**src/rtl/muldiv_hilo_unit.sv**
```systemverilog
// muldiv_hilo_unit: iterative MULT/MULTU/DIV/DIVU engine that owns the HI/LO registers.
// Optional feature macro MULDIV_MTHILO_EN adds mthi/mtlo direct writes of rsData into HI/LO.
module muldiv_hilo_unit #(
   parameter int WIDTH = 32
) (
   input  logic             clock,
   input  logic             reset,
   input  logic             start,
   input  logic [5:0]       funct,
   input  logic [WIDTH-1:0] rsData,
   input  logic [WIDTH-1:0] rtData,
   input  logic             flush,
`ifdef MULDIV_MTHILO_EN
   input  logic             mthi,
   input  logic             mtlo,
`endif
   output logic             busy,
   output logic             done,
   output logic [WIDTH-1:0] hi,
   output logic [WIDTH-1:0] lo
);

   // Handshake: start+funct is taken only while busy==0 and flush==0. busy then stays high
   // until the result is written. done pulses for one cycle (with busy==0) once hi/lo hold it,
   // and a new start may be presented in that same cycle.
   localparam logic [5:0] F_MULT  = 6'b011000;
   localparam logic [5:0] F_MULTU = 6'b011001;
   localparam logic [5:0] F_DIV   = 6'b011010;
   localparam logic [5:0] F_DIVU  = 6'b011011;
   localparam int         CW      = (WIDTH > 1) ? $clog2(WIDTH) : 1;
   localparam logic [CW-1:0] LAST = CW'(WIDTH - 1);

   typedef enum logic [1:0] {
      S_IDLE = 2'd0,
      S_RUN  = 2'd1,
      S_FIX  = 2'd2
   } state_t;

   state_t state;
   state_t state_nx;

   logic             accept;
   logic             step;
   logic             write_res;
   logic             mt_hi_wr;
   logic             mt_lo_wr;
   logic             funct_ok;

   logic [CW-1:0]    count;
   logic [2*WIDTH-1:0] acc;
   logic [WIDTH-1:0] opb;
   logic [WIDTH-1:0] rs_raw;
   logic             op_div;
   logic             neg_q;
   logic             neg_r;
   logic             div_zero;

   assign funct_ok = (funct == F_MULT) || (funct == F_MULTU) ||
                     (funct == F_DIV)  || (funct == F_DIVU);

   always_ff @(posedge clock) begin
      if (!reset) begin
         state <= S_IDLE;
      end else begin
         state <= state_nx;
      end
   end

   always_comb begin
      state_nx  = state;
      accept    = 1'b0;
      step      = 1'b0;
      write_res = 1'b0;
      mt_hi_wr  = 1'b0;
      mt_lo_wr  = 1'b0;
      case (state)
         S_IDLE: begin
            if (!flush && start && funct_ok) begin
               accept   = 1'b1;
               state_nx = S_RUN;
            end
`ifdef MULDIV_MTHILO_EN
            // A same-cycle accepted start takes priority over the direct HI/LO writes.
            mt_hi_wr = !flush && !accept && mthi;
            mt_lo_wr = !flush && !accept && mtlo;
`endif
         end
         S_RUN: begin
            if (flush) begin
               state_nx = S_IDLE;
            end else begin
               step = 1'b1;
               if (count == LAST) begin
                  state_nx = S_FIX;
               end
            end
         end
         S_FIX: begin
            state_nx = S_IDLE;
            if (!flush) begin
               write_res = 1'b1;
            end
         end
         default: begin
            state_nx = S_IDLE;
         end
      endcase
   end

   // Operand conditioning at accept: signed ops run on magnitudes, signs are reapplied in FIX.
   logic             is_signed;
   logic             is_div;
   logic             rs_neg;
   logic             rt_neg;
   logic [WIDTH-1:0] rs_abs;
   logic [WIDTH-1:0] rt_abs;

   assign is_signed = ~funct[0];
   assign is_div    = funct[1];
   assign rs_neg    = is_signed & rsData[WIDTH-1];
   assign rt_neg    = is_signed & rtData[WIDTH-1];
   assign rs_abs    = rs_neg ? -rsData : rsData;
   assign rt_abs    = rt_neg ? -rtData : rtData;

   // Multiply iteration: add multiplicand into the upper half when the LSB is set, then shift right.
   logic [WIDTH:0]     add_sum;
   logic [2*WIDTH-1:0] mul_acc_nx;

   assign add_sum    = {1'b0, acc[2*WIDTH-1:WIDTH]} + (acc[0] ? {1'b0, opb} : '0);
   assign mul_acc_nx = {add_sum, acc[WIDTH-1:1]};

   // Divide iteration: shift in the next dividend bit, subtract the divisor if it fits.
   logic [WIDTH:0]     shifted;
   logic               fits;
   logic [WIDTH-1:0]   rem_nx;
   logic [2*WIDTH-1:0] div_acc_nx;

   assign shifted    = acc[2*WIDTH-1:WIDTH-1];
   assign fits       = (shifted >= {1'b0, opb});
   assign rem_nx     = fits ? (shifted[WIDTH-1:0] - opb) : shifted[WIDTH-1:0];
   assign div_acc_nx = {rem_nx, acc[WIDTH-2:0], fits};

   // Sign correction and special cases, consumed on the FIX edge.
   logic [2*WIDTH-1:0] prod;
   logic [WIDTH-1:0]   quo;
   logic [WIDTH-1:0]   rem;
   logic [WIDTH-1:0]   res_hi;
   logic [WIDTH-1:0]   res_lo;

   always_comb begin
      prod   = neg_q ? -acc : acc;
      quo    = neg_q ? -acc[WIDTH-1:0] : acc[WIDTH-1:0];
      rem    = neg_r ? -acc[2*WIDTH-1:WIDTH] : acc[2*WIDTH-1:WIDTH];
      res_hi = prod[2*WIDTH-1:WIDTH];
      res_lo = prod[WIDTH-1:0];
      if (op_div) begin
         if (div_zero) begin
            res_hi = rs_raw;
            res_lo = '1;
         end else begin
            res_hi = rem;
            res_lo = quo;
         end
      end
   end

   always_ff @(posedge clock) begin
      if (!reset) begin
         busy     <= 1'b0;
         done     <= 1'b0;
         hi       <= '0;
         lo       <= '0;
         count    <= '0;
         acc      <= '0;
         opb      <= '0;
         rs_raw   <= '0;
         op_div   <= 1'b0;
         neg_q    <= 1'b0;
         neg_r    <= 1'b0;
         div_zero <= 1'b0;
      end else begin
         busy <= (state_nx != S_IDLE);
         done <= write_res;
         if (accept) begin
            count    <= '0;
            acc      <= {{WIDTH{1'b0}}, rs_abs};
            opb      <= rt_abs;
            rs_raw   <= rsData;
            op_div   <= is_div;
            neg_q    <= rs_neg ^ rt_neg;
            neg_r    <= rs_neg & is_div;
            div_zero <= is_div && (rtData == '0);
         end
         if (step) begin
            count <= count + CW'(1);
            acc   <= op_div ? div_acc_nx : mul_acc_nx;
         end
         if (write_res) begin
            hi <= res_hi;
            lo <= res_lo;
         end
         if (mt_hi_wr) begin
            hi <= rsData;
         end
         if (mt_lo_wr) begin
            lo <= rsData;
         end
      end
   end

endmodule

```
**config.mk**
```make
export PLATFORM = ihp-sg13g2
export DESIGN_NAME = muldiv_hilo_unit
export DESIGN_NICKNAME = d
export VERILOG_FILES = /design/src/rtl/muldiv_hilo_unit.sv
export SDC_FILE = /design/constraint.sdc
export NUM_CORES = 1
export LEC_CHECK = 0
export BUFFER_PORTS_ARGS = -buffer_cell sg13g2_buf_2
export CORE_MARGIN = 20
export CORE_UTILIZATION = 40
export DETAILED_ROUTE_END_ITERATION = 8
export GPL_ROUTABILITY_DRIVEN = 0
export PLACE_DENSITY = 0.67
export SYNTH_ARGS = -nofsm -noshare
export SYNTH_HDL_FRONTEND = slang
export SYNTH_SLANG_ARGS = --single-unit
```
**constraint.sdc**
```tcl
create_clock -name clock -period 5.62 [get_ports clock]
set_input_delay 0 -clock clock [delete_from_list [all_inputs] [get_ports clock]]
set_output_delay 0 -clock clock [all_outputs]
set_load 0.01 [all_outputs]
```
**ihp-sg13g2_excerpts/config.mk**
```make
# From ihp-sg13g2/config.mk (excerpt)
# The design's config.mk overrides what is set with ?=.
export DONT_USE_CELLS += \
sg13g2_lgcp_1 \
sg13g2_sighold \
sg13g2_slgcp_1 \
sg13g2_dfrbp_2
export IO_PLACER_V ?= Metal2
export IO_PLACER_H ?= Metal3
export CORE_MARGIN ?= 17.5
export PLACE_DENSITY ?= 0.65
export MIN_ROUTING_LAYER    ?= Metal2
export MAX_ROUTING_LAYER    ?= Metal5
```
**ihp-sg13g2_excerpts/tech.lef**
```lef
# From ihp-sg13g2/lef/sg13g2_tech.lef (excerpt)
LAYER Metal2
  TYPE ROUTING ;
  DIRECTION VERTICAL ;
  PITCH 0.48 ;
  WIDTH 0.20 ;
END Metal2
LAYER Metal3
  TYPE ROUTING ;
  DIRECTION HORIZONTAL ;
  PITCH 0.42 ;
  WIDTH 0.20 ;
END Metal3
LAYER Metal4
  TYPE ROUTING ;
  DIRECTION VERTICAL ;
  PITCH 0.48 ;
  WIDTH 0.20 ;
END Metal4
LAYER Metal5
  TYPE ROUTING ;
  DIRECTION HORIZONTAL ;
  PITCH 0.42 ;
  WIDTH 0.20 ;
END Metal5
# From ihp-sg13g2/lef/sg13g2_stdcell.lef (excerpt)
SITE CoreSite
  CLASS CORE ;
  SIZE 0.48 BY 3.78 ;
END CoreSite
```
**ihp-sg13g2_excerpts/setRC.tcl**
```tcl
# From ihp-sg13g2/setRC.tcl (excerpt)
# Resistance in kohm and capacitance in pF, per um of wire. Final timing uses extracted values instead.
set_layer_rc -layer Metal2 -resistance 2.53519E-03 -capacitance 1.69121E-04
set_layer_rc -layer Metal3 -resistance 1.54329E-03 -capacitance 1.82832E-04
set_layer_rc -layer Metal4 -resistance 6.31424E-04 -capacitance 1.66454E-04
set_layer_rc -layer Metal5 -resistance 6.84051E-04 -capacitance 8.57431E-05
set_wire_rc -signal -resistance 2.07259E-03 -capacitance 1.73072E-04
set_wire_rc -clock -resistance 2.48603E-03 -capacitance 1.44812E-04
```
**ihp-sg13g2_excerpts/cells.lib**
```liberty
/* An excerpt, not the whole library; the values are those that the flow read. Cells: for some kinds
   of gate, the type with the most total area after synthesis of run 1. Some cells of the worst
   setup path after synthesis of run 1 are included. Delay tables are given for some arcs of that
   path, cut to the rows and columns near its slews and loads. Of an arc's conditions, only those
   that set its delay on the path are kept. Further tables are examples, with their first few index
   points only. Other cells, attributes and tables are omitted. */
/* ihp-sg13g2/lib/sg13g2_stdcell_typ_1p20V_25C.lib */
library (sg13g2_stdcell_typ_1p20V_25C) {
  delay_model : table_lookup;
  capacitive_load_unit (1,pf);
  leakage_power_unit : "1pW";
  time_unit : "1ns";
  voltage_unit : "1V";
  nom_temperature : 25;
  nom_voltage : 1.2;
  operating_conditions (sg13g2_stdcell_typ_1p20V_25C) {
    process : 1;
    temperature : 25;
    voltage : 1.2;
  }
  lu_table_template (TIMING_DELAY_7x7ds1) {
    variable_1 : input_net_transition;
    variable_2 : total_output_net_capacitance;
  }
  power_lut_template (passive_POWER_7x1ds1) {
    variable_1 : input_transition_time;
  }
  cell (sg13g2_a21oi_1) {
    area : 9.072;
    cell_leakage_power : 114.477;
    pin (Y) {
      direction : "output";
      function : "!((A1*A2)+B1)";
    }
    pin (A1) {
      direction : "input";
      capacitance : 0.00301392;
      rise_capacitance : 0.00298592;
      fall_capacitance : 0.00304192;
    }
    pin (A2) {
      direction : "input";
      capacitance : 0.00304949;
      rise_capacitance : 0.00309582;
      fall_capacitance : 0.00300316;
    }
    pin (B1) {
      direction : "input";
      capacitance : 0.00287829;
      rise_capacitance : 0.0029488;
      fall_capacitance : 0.00280779;
    }
  }
  cell (sg13g2_buf_2) {
    area : 9.072;
    pin (X) {
      direction : "output";
      function : "A";
      timing () {
        related_pin : "A";
        timing_sense : positive_unate;
        timing_type : combinational;
        cell_fall (TIMING_DELAY_7x7ds1) {
          index_1 ("0.0186, 0.0966, 0.174");
          index_2 ("0.001, 0.0468, 0.078");
          values ( \
            "0.0610477, 0.122568, 0.157706", \
            "0.0973287, 0.160149, 0.195372", \
            "0.121182, 0.185907, 0.221283" \
          );
        }
      }
    }
    pin (A) {
      direction : "input";
      capacitance : 0.00261926;
      rise_capacitance : 0.002663;
      fall_capacitance : 0.00257552;
    }
  }
  cell (sg13g2_buf_4) {
    area : 14.5152;
    pin (X) {
      direction : "output";
      function : "A";
      timing () {
        related_pin : "A";
        timing_sense : positive_unate;
        timing_type : combinational;
        cell_fall (TIMING_DELAY_7x7ds1) {
          index_1 ("0.0186, 0.0966");
          index_2 ("0.001, 0.0936, 0.156");
          values ( \
            "0.0624446, 0.126646, 0.162059", \
            "0.0998451, 0.165055, 0.200625" \
          );
        }
      }
    }
    pin (A) {
      direction : "input";
      capacitance : 0.00370215;
      rise_capacitance : 0.0038592;
      fall_capacitance : 0.00354511;
    }
  }
  cell (sg13g2_dfrbpq_1) {
    area : 48.9888;
    cell_leakage_power : 510.516;
    pin (Q) {
      direction : "output";
      function : "IQ";
      timing () {
        related_pin : "CLK";
        timing_sense : non_unate;
        timing_type : rising_edge;
        cell_fall (TIMING_DELAY_7x7ds1) {
          index_1 ("0.0186, 0.0966");
          index_2 ("0.001, 0.0234");
          values ( \
            "0.154285, 0.209118", \
            "0.191894, 0.246853" \
          );
        }
      }
    }
    pin (CLK) {
      direction : "input";
      capacitance : 0.00276968;
      rise_capacitance : 0.00296935;
      fall_capacitance : 0.00253673;
      internal_power () {
        rise_power (passive_POWER_7x1ds1) {
          index_1 ("0.0186, 0.0966, 0.174");
          values ( \
            "0.0110468, 0.0106605, 0.0106869" \
          );
        }
      }
    }
    pin (D) {
      direction : "input";
      capacitance : 0.00141962;
      rise_capacitance : 0.00140953;
      fall_capacitance : 0.00142972;
    }
    pin (RESET_B) {
      direction : "input";
      capacitance : 0.00508666;
      rise_capacitance : 0.00509659;
      fall_capacitance : 0.00507838;
    }
    ff (IQ,IQN) {
      clear : "RESET_B'";
      clocked_on : "CLK";
      next_state : "D";
    }
  }
  cell (sg13g2_nand3_1) {
    area : 9.072;
    pin (Y) {
      direction : "output";
      function : "!(A*B*C)";
      timing () {
        related_pin : "A";
        timing_sense : negative_unate;
        timing_type : combinational;
        cell_rise (TIMING_DELAY_7x7ds1) {
          index_1 ("0.0186, 0.0966");
          index_2 ("0.001, 0.0234");
          values ( \
            "0.0256186, 0.0893872", \
            "0.0492942, 0.132368" \
          );
        }
      }
    }
    pin (A) {
      direction : "input";
      capacitance : 0.00287977;
      rise_capacitance : 0.00291574;
      fall_capacitance : 0.0028438;
    }
    pin (B) {
      direction : "input";
      capacitance : 0.00300949;
      rise_capacitance : 0.00311491;
      fall_capacitance : 0.00290407;
    }
    pin (C) {
      direction : "input";
      capacitance : 0.00297917;
      rise_capacitance : 0.00310025;
      fall_capacitance : 0.00285809;
    }
  }
  cell (sg13g2_o21ai_1) {
    area : 9.072;
    cell_leakage_power : 126.64;
    pin (Y) {
      direction : "output";
      function : "!((A1+A2)*B1)";
      timing () {
        related_pin : "A2";
        timing_sense : negative_unate;
        timing_type : combinational;
        cell_rise (TIMING_DELAY_7x7ds1) {
          index_1 ("0.0186, 0.0966");
          index_2 ("0.001, 0.0234, 0.039");
          values ( \
            "0.0584838, 0.216364, 0.323736", \
            "0.0878974, 0.251992, 0.359716" \
          );
        }
      }
    }
    pin (A1) {
      direction : "input";
      capacitance : 0.00337155;
      rise_capacitance : 0.00346418;
      fall_capacitance : 0.00327892;
    }
    pin (A2) {
      direction : "input";
      capacitance : 0.0033406;
      rise_capacitance : 0.00352754;
      fall_capacitance : 0.00315366;
    }
    pin (B1) {
      direction : "input";
      capacitance : 0.00320963;
      rise_capacitance : 0.00329962;
      fall_capacitance : 0.00311964;
    }
  }
  cell (sg13g2_or4_1) {
    area : 14.5152;
    pin (X) {
      direction : "output";
      function : "(A+B+C+D)";
      timing () {
        related_pin : "D";
        timing_sense : positive_unate;
        timing_type : combinational;
        cell_fall (TIMING_DELAY_7x7ds1) {
          index_1 ("0.0186, 0.0966, 0.174");
          index_2 ("0.001, 0.0234, 0.039");
          values ( \
            "0.140717, 0.227439, 0.269335", \
            "0.166576, 0.253652, 0.295168", \
            "0.190548, 0.278023, 0.319844" \
          );
        }
      }
    }
    pin (A) {
      direction : "input";
      capacitance : 0.00258785;
      rise_capacitance : 0.00260102;
      fall_capacitance : 0.00257468;
    }
    pin (B) {
      direction : "input";
      capacitance : 0.00249715;
      rise_capacitance : 0.00253225;
      fall_capacitance : 0.00246206;
    }
    pin (C) {
      direction : "input";
      capacitance : 0.00246439;
      rise_capacitance : 0.00251537;
      fall_capacitance : 0.00241342;
    }
    pin (D) {
      direction : "input";
      capacitance : 0.00238229;
      rise_capacitance : 0.00248657;
      fall_capacitance : 0.00227801;
    }
  }
  cell (sg13g2_xnor2_1) {
    area : 14.5152;
    cell_leakage_power : 194.767;
    pin (Y) {
      direction : "output";
      function : "!(A^B)";
      timing () {
        related_pin : "B";
        timing_sense : positive_unate;
        timing_type : combinational;
        when : "A";
        cell_rise (TIMING_DELAY_7x7ds1) {
          index_1 ("0.0186, 0.0966");
          index_2 ("0.001, 0.0234");
          values ( \
            "0.0680719, 0.134896", \
            "0.100331, 0.168662" \
          );
        }
      }
    }
    pin (A) {
      direction : "input";
      capacitance : 0.00562179;
      rise_capacitance : 0.00565498;
      fall_capacitance : 0.0055886;
    }
    pin (B) {
      direction : "input";
      capacitance : 0.00508831;
      rise_capacitance : 0.00510961;
      fall_capacitance : 0.00506701;
    }
  }
}
```
The excerpt's cells in the synthesized netlist of run 1
{"cell": "dfrbpq_1", "count": 205, "area_um2": 10042.7}
{"cell": "xnor2_1", "count": 208, "area_um2": 3019.2}
{"cell": "o21ai_1", "count": 281, "area_um2": 2549.2}
{"cell": "a21oi_1", "count": 234, "area_um2": 2122.8}
{"cell": "nand3_1", "count": 63, "area_um2": 571.5}
{"cell": "buf_2", "count": 40, "area_um2": 362.9}
{"cell": "buf_4", "count": 14, "area_um2": 203.2}
{"cell": "or4_1", "count": 12, "area_um2": 174.2}
{"cell": "types not in the excerpt (27)", "count": 1422, "area_um2": 12576.8}
{"cell": "all cells", "count": 2479, "area_um2": 31622.5}

Worst setup path after synthesis of run 1, arc by arc
Ideal clock, no wire load.
{"block": "synth_launch", "path_type": "flip-flop to flip-flop", "launch_clk_at_ns": 0.0000}
{"cell": "dfrbpq_1", "arc": "CLK -> Q", "edge_in_out": "rise -> fall", "input_slew_ns": 0.0000, "load_pF": 0.0026, "cell_delay_ns": 0.1492}
{"cell": "buf_2", "arc": "A -> X", "edge_in_out": "fall -> fall", "input_slew_ns": 0.0190, "load_pF": 0.0093, "cell_delay_ns": 0.0724}
{"cell": "buf_4", "arc": "A -> X", "edge_in_out": "fall -> fall", "input_slew_ns": 0.0278, "load_pF": 0.0363, "cell_delay_ns": 0.0913}
{"cell": "or3_1", "arc": "A -> X", "edge_in_out": "fall -> fall", "input_slew_ns": 0.0423, "load_pF": 0.0026, "cell_delay_ns": 0.1464}
{"cell": "buf_2", "arc": "A -> X", "edge_in_out": "fall -> fall", "input_slew_ns": 0.0336, "load_pF": 0.0106, "cell_delay_ns": 0.0810}
{"cell": "or4_1", "arc": "D -> X", "edge_in_out": "fall -> fall", "input_slew_ns": 0.0301, "load_pF": 0.0022, "cell_delay_ns": 0.1493}
{"cell": "buf_1", "arc": "A -> X", "edge_in_out": "fall -> fall", "input_slew_ns": 0.0398, "load_pF": 0.0108, "cell_delay_ns": 0.0858}
{"cell": "or4_1", "arc": "C -> X", "edge_in_out": "fall -> fall", "input_slew_ns": 0.0433, "load_pF": 0.0022, "cell_delay_ns": 0.1792}
{"cell": "buf_1", "arc": "A -> X", "edge_in_out": "fall -> fall", "input_slew_ns": 0.0399, "load_pF": 0.0106, "cell_delay_ns": 0.0856}
{"cell": "or4_1", "arc": "D -> X", "edge_in_out": "fall -> fall", "input_slew_ns": 0.0430, "load_pF": 0.0036, "cell_delay_ns": 0.1587}
{"cell": "buf_4", "arc": "A -> X", "edge_in_out": "fall -> fall", "input_slew_ns": 0.0441, "load_pF": 0.0189, "cell_delay_ns": 0.0871}
{"cell": "or4_1", "arc": "C -> X", "edge_in_out": "fall -> fall", "input_slew_ns": 0.0302, "load_pF": 0.0022, "cell_delay_ns": 0.1748}
{"cell": "buf_1", "arc": "A -> X", "edge_in_out": "fall -> fall", "input_slew_ns": 0.0401, "load_pF": 0.0084, "cell_delay_ns": 0.0800}
{"cell": "nand2b_1", "arc": "A_N -> Y", "edge_in_out": "fall -> fall", "input_slew_ns": 0.0364, "load_pF": 0.0084, "cell_delay_ns": 0.1017}
{"cell": "or2_1", "arc": "B -> X", "edge_in_out": "fall -> fall", "input_slew_ns": 0.0677, "load_pF": 0.0022, "cell_delay_ns": 0.1097}
{"cell": "buf_1", "arc": "A -> X", "edge_in_out": "fall -> fall", "input_slew_ns": 0.0267, "load_pF": 0.0084, "cell_delay_ns": 0.0743}
{"cell": "nand2b_1", "arc": "A_N -> Y", "edge_in_out": "fall -> fall", "input_slew_ns": 0.0360, "load_pF": 0.0084, "cell_delay_ns": 0.1014}
{"cell": "nand2b_1", "arc": "A_N -> Y", "edge_in_out": "fall -> fall", "input_slew_ns": 0.0685, "load_pF": 0.0085, "cell_delay_ns": 0.1155}
{"cell": "or2_1", "arc": "A -> X", "edge_in_out": "fall -> fall", "input_slew_ns": 0.0690, "load_pF": 0.0060, "cell_delay_ns": 0.1263}
{"cell": "o21ai_1", "arc": "A2 -> Y", "edge_in_out": "fall -> rise", "input_slew_ns": 0.0373, "load_pF": 0.0051, "cell_delay_ns": 0.0948}
{"cell": "xnor2_1", "arc": "B -> Y", "edge_in_out": "rise -> rise", "input_slew_ns": 0.0932, "load_pF": 0.0031, "cell_delay_ns": 0.1054}
{"cell": "nand4_1", "arc": "D -> Y", "edge_in_out": "rise -> fall", "input_slew_ns": 0.0687, "load_pF": 0.0028, "cell_delay_ns": 0.1144}
{"cell": "nand3_1", "arc": "A -> Y", "edge_in_out": "fall -> rise", "input_slew_ns": 0.0868, "load_pF": 0.0014, "cell_delay_ns": 0.0478}
{"block": "synth_path_end", "arrival_ns": 2.5320, "required_time_ns": 5.4986, "setup_slack_ns": 2.9667}

==> results.py, run 1 <==
metrics = {
    "cts": {
        "root_buffer": "buf_16",
        "clkLatencyLatePin_ps": 260,
        "cts_tree": "built",
        "cts_max_path_buffers": 3,
        "cts_sinks": 205,
        "clk_pin_slew_ps": 30,
        "post-cts-setup-buffers": 0,
        "cts_buffers": 31,
        "htreeDepth": 2,
    },
    "global_route": {
        "grt_util_all_layers": 0.0986,
        "antenna_found_initial": 0,
        "grt-ovfl-total": 0,
        "grt_first_pass_wirelength_microns": 122000,
        "grt_max_degree": 9,
        "first_global_vias": 17500,
    },
    "pwr": {
        "p_per_area_nw_per_um2": 102,
        "vdd_drop_max_mv": 7.18,
        "power.total_mw": 3.62,
        "p_leak_nw": 2760,
    },
    "floorplan": {
        "fp.dieH_microns": 321,
        "start_util": 0.408,
        "taps": 0,
        "die-width_microns": 321,
        "pin_count": 140,
        "rows": 73,
        "fp.dieArea_sq_um": 103000,
        "core-area_sq_um": 77500,
    },
    "finish": {
        "syn_to_final_growth_pct": 12.8,
        "fin_nets": 2872,
        "final_area_sq_um": 35700,
        "fillCellCount": 4775,
        "diodes": 0,
        "final_util": 0.461,
        "drive_gt1_frac": 0.0668,
        "final_cells": 2799,
    },
    "timing": {
        "fin_tns_setup_ps": 0,
        "fin_ws_ps": 1880,
        "finClkSkew_ps": 8.50,
        "fin_crit_sh": 0.665,
        "drv_fanout": 0,
        "tightest_slew_ps": 553,
        "slew_violations": 0,
        "fin_crit_ps": 3740,
        "whs_ps": 24.9,
        "hold_viol_final": 0,
        "rsz0062_at_grt": "false",
        "timing.fmax_mhz": 268,
        "setup_viol": 0,
        "worst_slew_margin_rel": 0.779,
    },
    "placed_design": {
        "dpl.cell_count": 2721,
        "port_buffers": 139,
        "pre_cts_ws_ps": 2070,
        "hpwl_microns": 63500,
        "placed_area_sq_um": 33400,
    },
    "detailed_routing": {
        "drc_errors": 0,
        "vias": 17800,
        "wl_microns": 79100,
        "final_antenna_net_count": 0,
        "drt_iter0_drc": 1220,
        "wl_per_cell_microns": 28.3,
        "drt_pass1_iterations": 5,
        "viasPerCell": 6.37,
    },
    "outcome": {
        "run_status": "finished clean",
    },
    "setup_path": {
        "critPathMaxFanout": 8,
        "cp-start-kind": "register",
        "crit_arrival_ps": 3850,
        "worstRegToRegCells": 17,
        "critical_path_class": "reg -> reg",
        "cp-end-kind": "register",
        "required_ps": 5730,
    },
    "logic_synthesis": {
        "ys_types": 35,
        "ys_ff_latch": 205,
        "syn-instance-count": 2479,
        "syn_avg_cell_area_sq_um": 12.8,
        "yosysWarnings": 1,
        "syn-cell-area_sq_um": 31600,
        "seq_area_frac_synth": 0.318,
    },
    "flow_run": {
        "maxCapViolations": 0,
    },
    "min_path": {
        "hold_depth": 3,
        "hold_path.class": "in -> reg",
    },
}
-- synth_stat cells --
cell      instances  area (sq um)
o21ai_1         281          2550
inv_2             2          14.5
or2_1            30           272
nor3_2            2          32.7
or4_1            12           174
or3_1            15           191
a21oi_2           1          14.5
buf_4            14           203
nor2b_1          37           336
mux2_1           26           472
nand3b_1          9           114
nand2b_1         53           481
nand4_1          21           229
xor2_1           56           813
nor4_1           27           294
buf_2            40           363
inv_1            92           501
and2_1           29           263
buf_8             1          23.6
a221oi_1         57           827
and3_1            7          88.9
dfrbpq_1        205         10000
nor2_2            1          10.9
tiehi             1          7.26
a21o_1           21           267
and4_1            8           116
nand2_1         272          1970
nor4_2            8           174
a21oi_1         234          2120
a22oi_1          65           705
nand3_1          63           572
nor2_1          230          1670
xnor2_1         208          3020
nor3_1           77           699
buf_1           274          1990
-- registers in the layout, summed over array words and instances, names as in the netlist --
register / flops
neg_r: 1
hi: 32
op_div: 1
neg_q: 1
div_zero: 1
state: 2
done: 1
rs_raw: 32
count: 5
busy: 1
acc: 64
lo: 32
opb: 32
-- kinds of logic after synthesis --
logic type	share of synthesized area
other	0.000230
AND/OR/NAND/NOR	0.243
XOR/XNOR	0.121
buffers and inverters	0.0978
AO/OA/AOI/OAI	0.205
multiplexers	0.0149
flip-flops	0.318
-- metal layers --
layer / up-vias / wire length (microns) / track usage
Metal5: - / 198 / 0.000897
Metal4: 4 / 4850 / 0.00320
Metal3: 762 / 34000 / 0.151
Metal2: 8154 / 40000 / 0.250
Metal1: 8919 / - / -
-- path summary, 6_finish.rpt --
| path | endpoint | slack, ps | start |
|---|---|---|---|
| setup / recovery | acc[33] | 1880 | opb[2] |
| hold / removal | opb[0] | 20 | rtData[0] |
| setup reg to reg | acc[33] | 1880 | opb[2] |
| hold reg to reg | hi[29] | 290 | hi[29] |
-- layout by cell type (no fill, tap or decap), types with 65 or more instances in the layout --
master and n:
nor2_1 230, inv_1 92, buf_1 228, dfrbpq_1 205, nor3_1 77, a22oi_1 65
xnor2_1 208, nand2_1 272, o21ai_1 281, buf_2 139, a21oi_1 234, tiehi 205
-- worst max-delay path, cell delays in order (launching register included) --
cell	delay [ps]
dfrbpq_1	240
nor2b_1	130
nor4_1	200
a221oi_1	100
o21ai_1	280
a22oi_1	310
a221oi_1	350
nor4_1	140
nor4_2	250
a21oi_1	170
o21ai_1	200
nand4_1	280
buf_1	210
buf_1	200
buf_1	220
a21oi_1	130
xnor2_1	90
o21ai_1	100
-- what timing repair did --
| action | in CTS | in global routing |
|---|---|---|
| hold buffers | 44 | 0 |
| endpoints found under the hold margin | 47 | 0 |
| gates resized for setup | 0 | 0 |
-- where the power goes --
part | internal [mW] | switching [mW]
Combinational | 0.112 | 0.177
Sequential | 1.99 | 0.00678
Clock | 0.867 | 0.471
Total | 2.97 | 0.654
-- final cells by class --
type	instances	area (sq um)	area share
flip-flops and latches	205	10000	0.281
inverters	94	515	0.0144
tie cells	205	1490	0.0417
repair buffers	411	3630	0.102
clock buffers	34	1520	0.0426
multi-input cells	1850	18500	0.518
No activity file was read; power rests on OpenSTA's default activity.
==> inputs of run 2 (changes only) <==
==> constraint.sdc (replaced) <==
create_clock -name clock -period 3.7 [get_ports clock]
set_input_delay 0 -clock clock [delete_from_list [all_inputs] [get_ports clock]]
set_output_delay 0 -clock clock [all_outputs]
set_load 0.01 [all_outputs]
==> results.py, run 2 (synthesized netlist as in run 1, its figures left out) <==
metrics = {
    "placed_design": {
        "pre_cts_ws_ps": 488,
        "dpl.cell_count": 2728,
        "placed_area_sq_um": 33500,
        "hpwl_microns": 63700,
        "port_buffers": 139,
    },
    "finish": {
        "diodes": 0,
        "largest_reg_flops": 64,
        "layout_commonest_cell": "o21ai_1",
        "final_util": 0.463,
        "final_area_sq_um": 35900,
        "fin_nets": 2887,
        "fillCellCount": 4768,
        "layout_common_cells": "o21ai_1, nand2_1, a21oi_1",
        "drive_gt1_frac": 0.0675,
        "syn_to_final_growth_pct": 13.4,
        "final_cells": 2814,
        "regMostFlops": "acc",
    },
    "timing": {
        "fin_tns_setup_ps": 0,
        "setup_viol": 0,
        "finClkSkew_ps": 8.97,
        "rsz0062_at_grt": "false",
        "timing.fmax_mhz": 304,
        "fin_crit_sh": 0.890,
        "whs_ps": 46.5,
        "tightest_slew_ps": 486,
        "worst_slew_margin_rel": 0.806,
        "slew_violations": 0,
        "drv_fanout": 0,
        "hold_viol_final": 0,
        "fin_crit_ps": 3290,
        "fin_ws_ps": 407,
    },
    "global_route": {
        "grt-ovfl-total": 0,
        "grt_first_pass_wirelength_microns": 122000,
        "gr-usage-metal2": 0.249,
        "grt_use_metal4": 0.00228,
        "grt_util_all_layers": 0.0988,
        "grt_max_degree": 9,
        "grt_busiest_layer": "Metal2",
        "first_global_vias": 17500,
        "grt_util_metal3": 0.154,
        "antenna_found_initial": 0,
    },
    "setup_path": {
        "critical_path_class": "reg -> reg",
        "required_ps": 3830,
        "rr_startpoint": "opb[16]",
        "rrSetupSlack_ps": 410,
        "worstRegToRegCells": 17,
        "crit_arrival_ps": 3420,
        "cp-end-kind": "register",
        "reg2reg_to": "acc[54]",
        "critPathMaxFanout": 8,
        "cp-start-kind": "register",
    },
    "floorplan": {
        "fp.dieArea_sq_um": 103000,
        "fp.dieH_microns": 321,
        "taps": 0,
        "die-width_microns": 321,
        "core-area_sq_um": 77500,
        "rows": 73,
        "pin_count": 140,
        "start_util": 0.408,
    },
    "detailed_routing": {
        "drt_pass1_iterations": 4,
        "viasPerCell": 6.32,
        "final_antenna_net_count": 0,
        "drc_errors": 0,
        "wl_microns": 79300,
        "wl_per_cell_microns": 28.2,
        "vias": 17800,
        "drt_iter0_drc": 1264,
    },
    "min_path": {
        "hold_path.class": "in -> reg",
        "hold_end": "opb[15]",
        "min_from": "rtData[15]",
        "hold_depth": 6,
    },
    "outcome": {
        "run_status": "finished clean",
    },
    "pwr": {
        "p_leak_nw": 2750,
        "p_per_area_nw_per_um2": 153,
        "vdd_drop_max_mv": 4.46,
        "power.total_mw": 5.50,
    },
    "cts": {
        "htreeDepth": 2,
        "clkLatencyLatePin_ps": 260,
        "root_buffer": "buf_16",
        "clk_pin_slew_ps": 30,
        "cts_tree": "built",
        "cts_max_path_buffers": 3,
        "cts_sinks": 205,
        "cts_buffers": 31,
    },
    "flow_run": {
        "maxCapViolations": 0,
    },
}
## run 2: changes by cell type in the layout (fill, tap and decap cells not counted), sizes merged
cell	delta
dlygate4sd3	+8
buf	+7
## run 2: area by class of cell
cell class | count | area [sq um] | share of cell area
Multi-Input combinational cell | 1850 | 18500 | 0.515
Sequential cell | 205 | 10000 | 0.280
Timing Repair Buffer | 426 | 3820 | 0.107
Clock buffer | 34 | 1520 | 0.0424
Tie cell | 205 | 1490 | 0.0415
Inverter | 94 | 515 | 0.0144
## run 2: routing by layer
metal	vias to the layer above	wire [microns]
Metal5	-	26
Metal4	6	3930
Metal3	638	34500
Metal2	8192	40900
Metal1	8948	-
## run 2: worst max path at each step
stage / start / end / slack, ps / depth (start not counted)
6_report: opb[16] / acc[54] / 410 / 17
5_1_grt: acc[32] / acc[36] / 120 / 16
4_1_cts: opb[16] / acc[36] / 470 / 17
3_5_place_dp: opb[16] / acc[54] / 490 / 17
3_3_place_gp: acc[31] / acc[54] / 660 / 16
2_1_floorplan: acc[32] / hi[31] / 1050 / 22
## run 2: repair_timing
item,CTS,global route
gates resized for setup,0,0
setup buffers,0,0
hold buffers,52,0
hold endpoints to repair,55,0
## run 2: critical path: stages (launching register included)
cell and delay [ps]:
dfrbpq_1 210, buf_1 150, nor2b_1 110, or4_1 220
and4_1 110, a21oi_1 100, nand2b_1 150, a221oi_1 340
nor4_1 150, nor4_2 240, a21oi_1 180, o21ai_1 180
nand4_1 280, buf_1 210, buf_1 220, a22oi_1 150
xnor2_1 80, o21ai_1 100
## run 2: where the power goes
group / internal (mW) / total (mW) / switching [mW]
combinational: 0.175 / 0.445 / 0.270
sequential: 3.02 / 3.03 / 0.0104
clock: 1.32 / 2.03 / 0.711
total: 4.51 / 5.50 / 0.991
==> inputs of run 3 (changes only) <==
--- a/config.mk
+++ b/config.mk
@@ -6,6 +6,7 @@
 export NUM_CORES = 1
 export LEC_CHECK = 0
 export BUFFER_PORTS_ARGS = -buffer_cell sg13g2_buf_2
+export CORE_ASPECT_RATIO = 1.75
 export CORE_MARGIN = 20
 export CORE_UTILIZATION = 40
 export DETAILED_ROUTE_END_ITERATION = 8
==> results.py, run 3 (synthesized netlist as in run 1, its figures left out) <==
metrics = {
    "global_route": {
        "grt_first_pass_wirelength_microns": 122000,
        "grt-ovfl-total": 0,
        "grt_util_all_layers": 0.100,
        "grt_max_degree": 9,
        "first_global_vias": 17000,
        "antenna_found_initial": 0,
    },
    "setup_path": {
        "cpPeakStageDelay_ps": 310,
        "critPathMaxFanout": 8,
        "cp-end-kind": "register",
        "crit_arrival_ps": 3410,
        "rrSetupSlack_ps": 400,
        "cp-start-kind": "register",
        "crit_family": "simple AND/OR/NAND/NOR gates",
        "cp_common_cell": "buf_1",
        "required_ps": 3810,
        "worst_path_max_delay_cell": "or4_1",
        "cp_num_buf_inv": 3,
        "path_cells": "buf_1, or4_1, nor4_2, nand4_1, or3_1, or3_1, or4_1, nor4_2, nand2_1, buf_1, buf_1, o21ai_1, xnor2_1, a221oi_1",
        "critical_path_class": "reg -> reg",
    },
    "timing": {
        "slew_violations": 0,
        "setup_viol": 0,
        "worst_slew_margin_rel": 0.750,
        "hold_viol_final": 0,
        "drv_fanout": 0,
        "fin_ws_ps": 405,
        "fin_crit_ps": 3300,
        "whs_ps": 34.8,
        "timing.fmax_mhz": 303,
        "finClkSkew_ps": 11.1,
        "rsz0062_at_grt": "false",
        "tightest_slew_ps": 627,
        "fin_crit_sh": 0.891,
        "fin_tns_setup_ps": 0,
    },
    "detailed_routing": {
        "drt_iter0_drc": 1510,
        "vias": 18100,
        "drc_errors": 0,
        "viasPerCell": 6.43,
        "wl_per_cell_microns": 28.6,
        "drt_pass1_iterations": 6,
        "wl_microns": 80700,
        "final_antenna_net_count": 0,
    },
    "flow_run": {
        "maxCapViolations": 0,
    },
    "finish": {
        "final_util": 0.461,
        "layout_common_cells": "o21ai_1, nand2_1, buf_1",
        "final_area_sq_um": 35900,
        "regMostFlops": "acc",
        "layout_commonest_cell": "o21ai_1",
        "fin_nets": 2894,
        "fillCellCount": 4903,
        "drive_gt1_frac": 0.0666,
        "syn_to_final_growth_pct": 13.5,
        "largest_reg_flops": 64,
        "final_cells": 2821,
        "diodes": 0,
    },
    "pwr": {
        "p_per_area_nw_per_um2": 154,
        "p_leak_nw": 2750,
        "power.total_mw": 5.51,
        "vdd_drop_max_mv": 3.81,
    },
    "floorplan": {
        "pin_count": 140,
        "taps": 0,
        "rows": 97,
        "start_util": 0.407,
        "fp.dieH_microns": 412,
        "core-area_sq_um": 77800,
        "fp.dieArea_sq_um": 104000,
        "die-width_microns": 253,
    },
    "cts": {
        "cts_tree": "built",
        "htreeDepth": 2,
        "clk_pin_slew_ps": 30,
        "post-cts-setup-buffers": 0,
        "cts_sinks": 205,
        "root_buffer": "buf_16",
        "clkLatencyLatePin_ps": 270,
        "cts_max_path_buffers": 3,
        "cts_buffers": 31,
    },
    "placed_design": {
        "dpl.cell_count": 2739,
        "pre_cts_ws_ps": 415,
        "placed_area_sq_um": 33600,
        "hpwl_microns": 66200,
        "port_buffers": 139,
    },
    "min_path": {
        "hold_path.class": "in -> reg",
    },
    "outcome": {
        "run_status": "finished clean",
    },
}
## run 3: cell types whose count changed in the layout (fill, tap and decap cells not counted)
cell,previous run,this run
dlygate4sd3_1,52,48
buf_1,232,245
buf_2,142,140
## run 3: metal layers
layer   vias up  wire length (microns)  GRT usage  part of all wire
Metal2     8351                  42900      0.276              0.53
Metal4        8                   7170     0.0105             0.089
Metal5        -                     33          0           0.00041
Metal1     8960                      -          -                 -
Metal3      822                  30600      0.131              0.38
## run 3: worst register-to-register path, delay by kind of cell (launching register included)
kind | cells | stage delay [ps]
AND/OR/NAND/NOR | 8 | 2000
buffers and inverters | 3 | 540
AO/OA/AOI/OAI | 2 | 290
flip-flops | 1 | 230
XOR/XNOR | 1 | 100
## run 3: what timing repair did
item                                   4_1_cts  5_1_grt
resized for setup                            0        0
hold buffers                                48        0
endpoints found under the hold margin       52        0
## run 3: power breakdown
group	switching (mW)	total, mW	internal [mW]
sequential	0.0104	3.03	3.02
combinational	0.274	0.449	0.175
clock	0.718	2.04	1.32
## run 3: final cells by class
| class | instances | area, sq um | share of cell area |
|---|---|---|---|
| Sequential cell | 205 | 10000 | 0.280 |
| Clock buffer | 34 | 1520 | 0.0424 |
| Tie cell | 205 | 1490 | 0.0415 |
| Timing Repair Buffer | 433 | 3830 | 0.107 |
| Inverter | 94 | 515 | 0.0144 |
| Multi-Input combinational cell | 1850 | 18500 | 0.515 |
## run 3: worst paths after layout
kind         startpoint      end  cells past startpoint
min          rtData[27]  opb[27]                      3
max reg2reg      acc[0]    hi[9]                     14
min reg2reg      hi[13]   hi[13]                      2
max              acc[0]    hi[9]                     14
